`src/rtl/ctrlpipe.sv`:
```
// ctrlpipe: multi-stage control-bundle pipeline register.
// Each stage carries a WIDTH-bit control word plus a valid bit. Stages can be
// flushed or stalled one at a time. A stalled stage also freezes every earlier
// stage. When a stage advances while the stage in front of it holds, it takes
// a bubble. A saturating counter records how many valid entries flushes
// have killed.
module ctrlpipe #(
  parameter int                WIDTH     = 7,
  parameter int                DEPTH     = 2,
  parameter logic [WIDTH-1:0]  RESET_VAL = {WIDTH{1'b0}},
  parameter int                CNTW      = 16
) (
  input  logic                     clk,
  input  logic                     rst,
  input  logic [WIDTH-1:0]         din,
  input  logic                     vin,
  input  logic [DEPTH-1:0]         stall,
  input  logic [DEPTH-1:0]         flush,
  input  logic                     clr_cnt,
  output logic [DEPTH*WIDTH-1:0]   dout,
  output logic [DEPTH-1:0]         vout,
  output logic [CNTW-1:0]          drop_cnt
);

  logic [WIDTH-1:0] data_q [DEPTH];
  logic [WIDTH-1:0] data_d [DEPTH];
  logic [DEPTH-1:0] valid_q;
  logic [DEPTH-1:0] valid_d;
  logic [CNTW-1:0]  cnt_q;
  logic [CNTW-1:0]  cnt_d;
  logic [DEPTH-1:0] hold;
  logic [3:0]       drops;

  // Saturating add of this cycle's drop count (at most 8) to the counter.
  function automatic logic [CNTW-1:0] sat_add(input logic [CNTW-1:0] a,
                                              input logic [3:0]      b);
    logic [CNTW:0] s;
    s = {1'b0, a} + {{(CNTW-3){1'b0}}, b};
    if (s[CNTW]) sat_add = {CNTW{1'b1}};
    else         sat_add = s[CNTW-1:0];
  endfunction

  // hold[i] is the OR of all stalls at or behind stage i.
  always_comb begin
    logic acc;
    acc  = 1'b0;
    hold = '0;
    for (int i = DEPTH - 1; i >= 0; i--) begin
      acc     = acc | stall[i];
      hold[i] = acc;
    end
  end

  // Next stage contents. Priority is flush, then hold, then bubble, then advance.
  always_comb begin
    for (int i = 0; i < DEPTH; i++) begin
      data_d[i]  = data_q[i];
      valid_d[i] = valid_q[i];
    end
    if (flush[0]) begin
      data_d[0]  = RESET_VAL;
      valid_d[0] = 1'b0;
    end else if (!hold[0]) begin
      data_d[0]  = din;
      valid_d[0] = vin;
    end
    for (int i = 1; i < DEPTH; i++) begin
      if (flush[i]) begin
        data_d[i]  = RESET_VAL;
        valid_d[i] = 1'b0;
      end else if (hold[i]) begin
        data_d[i]  = data_q[i];
        valid_d[i] = valid_q[i];
      end else if (hold[i-1]) begin
        data_d[i]  = RESET_VAL;
        valid_d[i] = 1'b0;
      end else begin
        data_d[i]  = data_q[i-1];
        valid_d[i] = valid_q[i-1];
      end
    end
  end

  // Count valid entries being flushed this cycle. A clear wins over counting.
  always_comb begin
    drops = 4'd0;
    for (int i = 0; i < DEPTH; i++) begin
      drops = drops + {3'b000, flush[i] & valid_q[i]};
    end
    if (clr_cnt) cnt_d = '0;
    else         cnt_d = sat_add(cnt_q, drops);
  end

  // Stage and counter registers. Reset forces the idle pipe immediately.
  always_ff @(posedge clk or posedge rst) begin
    if (rst) begin
      for (int i = 0; i < DEPTH; i++) data_q[i] <= RESET_VAL;
      valid_q <= '0;
      cnt_q   <= '0;
    end else begin
      for (int i = 0; i < DEPTH; i++) data_q[i] <= data_d[i];
      valid_q <= valid_d;
      cnt_q   <= cnt_d;
    end
  end

  for (genvar g = 0; g < DEPTH; g++) begin : g_dout
    assign dout[g*WIDTH +: WIDTH] = data_q[g];
  end

  assign vout     = valid_q;
  assign drop_cnt = cnt_q;

endmodule

```
`config.mk`:
```
export PLATFORM = ihp-sg13g2
export DESIGN_NAME = ctrlpipe
export DESIGN_NICKNAME = d
export VERILOG_FILES = /design/src/rtl/ctrlpipe.sv
export SDC_FILE = /design/constraint.sdc
export NUM_CORES = 1
export LEC_CHECK = 0
export BUFFER_PORTS_ARGS = -buffer_cell sg13g2_buf_2
export CORE_MARGIN = 17
export CORE_UTILIZATION = 48
export CTS_BUF_LIST = sg13g2_buf_4 sg13g2_buf_8
export DETAILED_ROUTE_END_ITERATION = 10
export HOLD_SLACK_MARGIN = 0.06
export MAX_ROUTING_LAYER = Metal4
export PLACE_DENSITY_LB_ADDON = 0.08
export REMOVE_ABC_BUFFERS = 1
export SLEW_MARGIN = 20
export SYNTH_ARGS = -nofsm -noshare
export SYNTH_HDL_FRONTEND = slang
export SYNTH_SLANG_ARGS = --single-unit
```
`constraint.sdc`:
```
create_clock -name clk -period 1.1 [get_ports clk]
set_input_delay 0.22 -clock clk [delete_from_list [all_inputs] [get_ports clk]]
set_output_delay 0.22 -clock clk [all_outputs]
set_load 0.02 [all_outputs]
```
### Word-level counts from Yosys, hierarchy flattened

Cells that the tools add are included.

* register bits: 32
* word-level logic and storage cells: 24
* bits of input ports: 15
* output and inout port bits: 32

* equal/unequal tests: 2
* bitwise gates (word level): 3
* $add $sub $neg: 2
* mux-type cells: 12

Operators with widths (count)
* $mux W7: 5
* $mux W16: 2
* $add A16 B2 Y17: 1
* $mux W1: 5
* $add A1 B1 Y2: 1
* $and A1 B1 Y1: 2
* $ne A2 B1 Y1 const B: 1
* $ne A2 B2 Y1 const B: 1
* $or A1 B1 Y1: 1

### Depth between registers and ports, before layout

Gate-level depths: netlist of run 1.

* depth in word-level cells: 5
* depth in mapped cells: 6
* depth with buffers taken out: 4

### Worst setup path before layout of run 1

Ideal clock, no wire load.

* path type: register to register
* start point: reg cnt_q[4] (netlist: drop_cnt[4])
* end point: reg cnt_q[12] (netlist: drop_cnt[12])
* arrival: 0.981 ns
* clock period less this slack: 1.120 ns
* buffers on the path: 0
* required time: 0.962 ns
* stages on the path, launching flop included: 5
* setup slack: -0.020 ns
* library setup time: 0.138 ns
* cell sequence: dfrbpq_1 -> nand4_1 -> nor2_2 -> nand4_1 -> a221oi_1

* cells in the longest elaborated chain, start to end: 3

RTL lines
* from (decl): line 29 `logic [CNTW-1:0] cnt_q;`
* from (signal assigned): line 103 `cnt_q <= cnt_d;`
* $add A16 B2 Y17: line 38 `s = {1'b0, a} + {{(CNTW-3){1'b0}}, b};`
* $mux W16: line 39 `if (s[CNTW]) sat_add = {CNTW{1'b1}};`
* $mux W16: line 90 `if (clr_cnt) cnt_d = '0;`
* via cnt_d[12]: line 30 `logic [CNTW-1:0] cnt_d;`

The timed path passes the listed nets, and every way through them passes these cells.
A chain may end at the register's enable or synchronous reset.

### Worst setup path after layout of run 1

* start point: reg cnt_q[7] (netlist: drop_cnt[7])
* end point: reg cnt_q[8] (netlist: drop_cnt[8])

The elaborated chain is that of the path after synthesis.

==> flow_summary.ini, run 1 <==
[power]
power_density_mw_per_mm2 = 616
power_uw = 2310
ir_worst_vdd_v = 0.00664
leakagePower_uw = 0.154

[cts]
cts_tree = done
htree_levels = 3
clock-sinks = 32
postCtsHoldBufs = 0
cts-root-buf = buf_4
cts_buffers = 9
clock_latency_ns = 0.22
clock_path_buffers = 2
clk_pin_slew_worst_paths_ns = 0.04

[sta]
period_minus_slack_ns = 1.04
fin_tns_setup_ns = 0
slew_viol_final = 0
hold_viol_final = 0
post-route-period-util = 0.945
fmax_mhz = 962
setup_ws_ns = 0.0604
drv_fanout = 0
setup_viol = 0
skew_ns = 0.00368
whs_ns = 0.171
tightestPinTransition_ns = 0.163
slew_headroom = 0.935

[synthesis]
synth_comb_area_leader = simple AND/OR/NAND/NOR gates
ys_ff_latch = 32
yosysSeqAreaShare = 0.527
synth-simple-area-share = 0.278
muxShareOfSynthArea = 0
yosysUniqueCellTypes = 27
synth-main-ff-cell = dfrbpq_1
synth_xor_xnor_area_share = 0.0195
synth_area_per_cell_sq_um = 16.3
yosysWarnings = 1
syn-instance-count = 183
synth-compound-area-share = 0.125
syn_area_sq_mm = 0.00298

[outcome]
status = finished clean

[setup_path]
critical_path_class = flop to flop
cp-start-kind = flop
slowest_stage = dfrbpq_1
path_delay_family = simple AND/OR/NAND/NOR gates
required_ns = 1.19
rr_worst_depth = 6
worstPathCellList = nand3_1 -> nor2_2 -> buf_1 -> nand4_1 -> buf_4 -> nand3_1
path_common_cell = nand3_1
path_depth = 6
cp-end-kind = flop
path_max_fanout = 6
crit_buf_inv = 2
crit_path_max_incr_delay_ns = 0.21
crit_arrival_ns = 1.13

[placed_design]
placement.io_buffers = 46
dp_slack_ns = -0.00859
gp_congestion = 0.604
hpwl_um = 4910

[grt]
grt_overflow = 0
antenna_found_initial = 0
grt_usage = 0.100
grt_pass1_vias = 1638
grt_max_degree = 9
grt_pass1_wl_um = 10200

[run]
maxCapViolations = 0

[floorplan]
fp.coreArea_sq_mm = 0.00591
start_util = 0.503
nWellTaps = 0
ios = 47
chipHeight_um = 113
dieWidth_um = 113
rows = 20
die-area_sq_mm = 0.0127

[drt]
routedWlPerCell_um = 24.6
drt_iter0_drc = 110
drcViolationCount = 0
first_pass_iters = 4
drtAntennaViolNets = 0
avgViaCountPerCell = 6.09
wl_um = 6440
dr_total_vias = 1596

[hold_path]
worstHoldPathCells = 3
hold_class = input port to flop

[final_layout]
num_antenna_cells = 0
nets = 279
fillers = 314
layout_commonest_cell = buf_2
utilization = 0.634
final_cell_mix = 50 x buf_2, 30 x dfrbpq_1, 26 x buf_1
area_delta_synth_final_pct = 26.0
final-seq-area_sq_mm = 0.00157
multi_input_area_sq_mm = 0.00127
drive_above_1_share = 0.275
==> final timing paths <==
kind / startpoint / end / slack [ns]
worst max register to register: drop_cnt[7]$_DFF_PP0_ / drop_cnt[8]$_DFF_PP0_ / 0.06
max in group asynchronous: rst / dout[4]$_DFFE_PP0P_ / 0.51
worst min register to register: dout[4]$_DFFE_PP0P_ / dout[4]$_DFFE_PP0P_ / 0.31
worst min-delay path: din[2] / dout[2]$_DFFE_PP0P_ / 0.17
min in group asynchronous: rst / drop_cnt[0]$_DFF_PP0_ / 0.33
worst max-delay path: drop_cnt[7]$_DFF_PP0_ / drop_cnt[8]$_DFF_PP0_ / 0.06
==> worst register-to-register path, delay by kind of cell, from the launching register on <==
family,cells,stage delay (ns)
buffers and inverters,2,0.22
AND/OR/NAND/NOR,4,0.49
flip-flops,1,0.21
==> metrics by stage <==
stage,cells,cell area [sq um]
final,262,3750
after global routing,262,3750
after CTS,256,3670
after detailed placement,247,3540
after global placement,247,3540
after floorplan,172,2880
==> state kept, by name, summed over array words and instances, names as in the netlist <==
signal / flops
vout: 2
dout: 14
drop_cnt: 16
==> per-layer routing <==
layer	part of all wire	global-route usage	wire, um	up-vias
Metal1	-	-	-	834
Metal2	0.54	0.191	3450	712
Metal4	0.043	0	278	0
Metal3	0.42	0.108	2720	50
Metal5	0	-	0	-
==> synth_stat cells, types with 4 or more instances <==
library cell | n | area share
o21ai_1 | 10 | 0.030
nand4_1 | 8 | 0.029
nand2_1 | 23 | 0.056
a22oi_1 | 8 | 0.029
nor2b_1 | 5 | 0.015
xnor2_1 | 4 | 0.020
a21o_1 | 4 | 0.017
inv_1 | 10 | 0.018
dfrbpq_1 | 32 | 0.53
nand3_1 | 17 | 0.052
and3_1 | 5 | 0.021
buf_1 | 7 | 0.017
nor2_1 | 15 | 0.037
a21oi_1 | 11 | 0.034
and2_1 | 4 | 0.012
==> cells by family after synthesis <==
kind of cell | Yosys count
flops | 32
buf+inv | 21
xor+xnor | 4
simple gates | 90
compound gates | 36
==> where the power goes <==
| group | total [uW] | internal [uW] | switching (uW) |
|---|---|---|---|
| Combinational | 136 | 51.7 | 84.8 |
| Sequential | 1610 | 1600 | 12.2 |
| Clock | 559 | 298 | 260 |
==> layout make-up <==
class	instances	share of cell area
Inverter	10	0.0145
Multi-Input combinational cell	130	0.339
Timing Repair Buffer	81	0.193
Clock buffer	9	0.0348
Sequential cell	32	0.419
==> timing repair <==
item                       CTS  global route
resized for setup            0             5
setup endpoints to repair    0            15
setup buffers                0             6
hold endpoints to repair     0             0
Note: power is estimated with default switching activity, not from simulation.
==> inputs of run 2 (changes only) <==
==> constraint.sdc (replaced) <==
create_clock -name clk -period 1.2 [get_ports clk]
set_input_delay 0.24 -clock clk [delete_from_list [all_inputs] [get_ports clk]]
set_output_delay 0.24 -clock clk [all_outputs]
set_load 0.02 [all_outputs]
==> flow_summary.ini, run 2 (synthesis gave the netlist of run 1 again) <==
[floorplan]
rows = 20
fp.coreArea_sq_mm = 0.00591
nWellTaps = 0
dieWidth_um = 113
die-area_sq_mm = 0.0127
ios = 47
chipHeight_um = 113
start_util = 0.503

[setup_path]
crit_path_max_incr_delay_ns = 0.22
cp-start-kind = flop
crit_buf_inv = 1
slowest_stage = dfrbpq_1
reg2reg_to = drop_cnt[13]$_DFF_PP0_
r2r_slack_ns = 0.08
cp-end-kind = flop
worstPathCellList = nand4_1 -> buf_4 -> nor4_2 -> nand3_1 -> a221oi_1
r2r-start = drop_cnt[5]$_DFF_PP0_
path_delay_family = simple AND/OR/NAND/NOR gates
required_ns = 1.28
critical_path_class = flop to flop
rr_worst_depth = 5
path_max_fanout = 5
crit_arrival_ns = 1.19

[final_layout]
final_cell_area_sq_mm = 0.00364
largest_reg_flops = 16
layout_commonest_cell = buf_2
nets = 269
drive_above_1_share = 0.262
area_delta_synth_final_pct = 22.3
fillers = 331
final_cell_mix = 49 x buf_2, 31 x dfrbpq_1, 23 x nand2_1
num_antenna_cells = 0

[sta]
fin_tns_setup_ns = 0
drv_fanout = 0
slew_headroom = 0.874
setup_viol = 0
period_minus_slack_ns = 1.12
tightestPinTransition_ns = 0.315
fmax_mhz = 897
setup_ws_ns = 0.0846
whs_ns = 0.178
rsz0062_at_grt = false
hold_viol_final = 0
slew_viol_final = 0
post-route-period-util = 0.930
skew_ns = 0.00444

[drt]
drt_iter0_drc = 85
routedWlPerCell_um = 24.7
metal2_length_um = 3450
avgViaCountPerCell = 6.07
dr_total_vias = 1530
drtAntennaViolNets = 0
wl_um = 6240
wl_metal4_um = 154
drcViolationCount = 0
metal3_length_um = 2630
first_pass_iters = 4

[power]
leakagePower_uw = 0.156
power_density_mw_per_mm2 = 580
ir_worst_vdd_v = 0.00450

[hold_path]
worstHoldEndpoint = dout[1]$_DFFE_PP0P_
worstHoldPathCells = 2
hold_path.startpoint = flush[0]
hold_class = input port to flop

[cts]
cts_tree = done
clock-sinks = 32
postCtsHoldBufs = 0
clock_path_buffers = 2
clock_latency_ns = 0.22
clk_pin_slew_worst_paths_ns = 0.04
cts-root-buf = buf_4
cts_buffers = 9
htree_levels = 3

[grt]
grt_pass1_wl_um = 9960
grt_max_degree = 9
grt_pass1_vias = 1535
antenna_found_initial = 0
grt_overflow = 0
grt_usage = 0.100

[placed_design]
hpwl_um = 4790
placement.io_buffers = 46
gp_congestion = 0.604
place_area_sq_mm = 0.00347
dp_slack_ns = -0.00458

[outcome]
status = finished clean

[run]
maxCapViolations = 0
[run 2: cell types whose count changed in the layout (fill, tap and decap cells not counted)]
cell | previous run | this run
buf_1 | 26 | 20
dfrbpq_2 | 2 | 1
buf_4 | 13 | 11
buf_8 | 1 | 0
a21o_1 | 3 | 4
dfrbpq_1 | 30 | 31
buf_2 | 50 | 49
a21o_2 | 1 | 0
[run 2: repair_timing]
action | CTS | global route
endpoints found under the setup margin | 2 | 5
setup buffers | 1 | 1
pin swaps | 1 | 2
resized for setup | 0 | 2
[run 2: worst max-delay path by stage]
| stage | startpoint | end | slack, ns | depth (start not counted) |
|---|---|---|---|---|
| finish | drop_cnt[5]$_DFF_PP0_ | drop_cnt[13]$_DFF_PP0_ | 0.08 | 5 |
| global placement | drop_cnt[5]$_DFF_PP0_ | drop_cnt[12]$_DFF_PP0_ | 0.01 | 4 |
| detailed placement | drop_cnt[5]$_DFF_PP0_ | drop_cnt[13]$_DFF_PP0_ | -0.005 | 4 |
| floorplan | drop_cnt[4]$_DFF_PP0_ | drop_cnt[0]$_DFF_PP0_ | -0.01 | 4 |
| CTS | drop_cnt[1]$_DFF_PP0_ | drop_cnt[13]$_DFF_PP0_ | 0.1 | 4 |
| global route | drop_cnt[5]$_DFF_PP0_ | drop_cnt[13]$_DFF_PP0_ | 0.004 | 5 |
[run 2: final cells by class]
class	count	area [sq um]	area share
inverters	10	54.4	0.0149
clock buffers	9	131	0.0359
flip-flops and latches	32	1570	0.431
multi-input cells	130	1270	0.348
repair buffers	71	619	0.170
[run 2: per-layer routing]
metal	vias up	track usage	share of wire
Metal1	814	-	-
Metal2	686	0.197	0.55
Metal3	30	0.102	0.42
Metal4	0	0	0.025
Metal5	-	-	0
[run 2: through the flow]
| stage | utilization | power (uW) | instances |
|---|---|---|---|
| after floorplan | - | 1540 | 172 |
| after global placement | 0.587 | 1610 | 241 |
| after detailed placement | 0.587 | 1610 | 241 |
| after CTS | 0.611 | 2130 | 251 |
| after global routing | 0.616 | 2190 | 252 |
| final | 0.616 | 2110 | 252 |
[run 2: power by group]
part	switching, uW	internal (uW)	total, uW
clock network	241	273	515
logic	75.7	42.8	119
registers	10.8	1470	1480
total	328	1780	2110
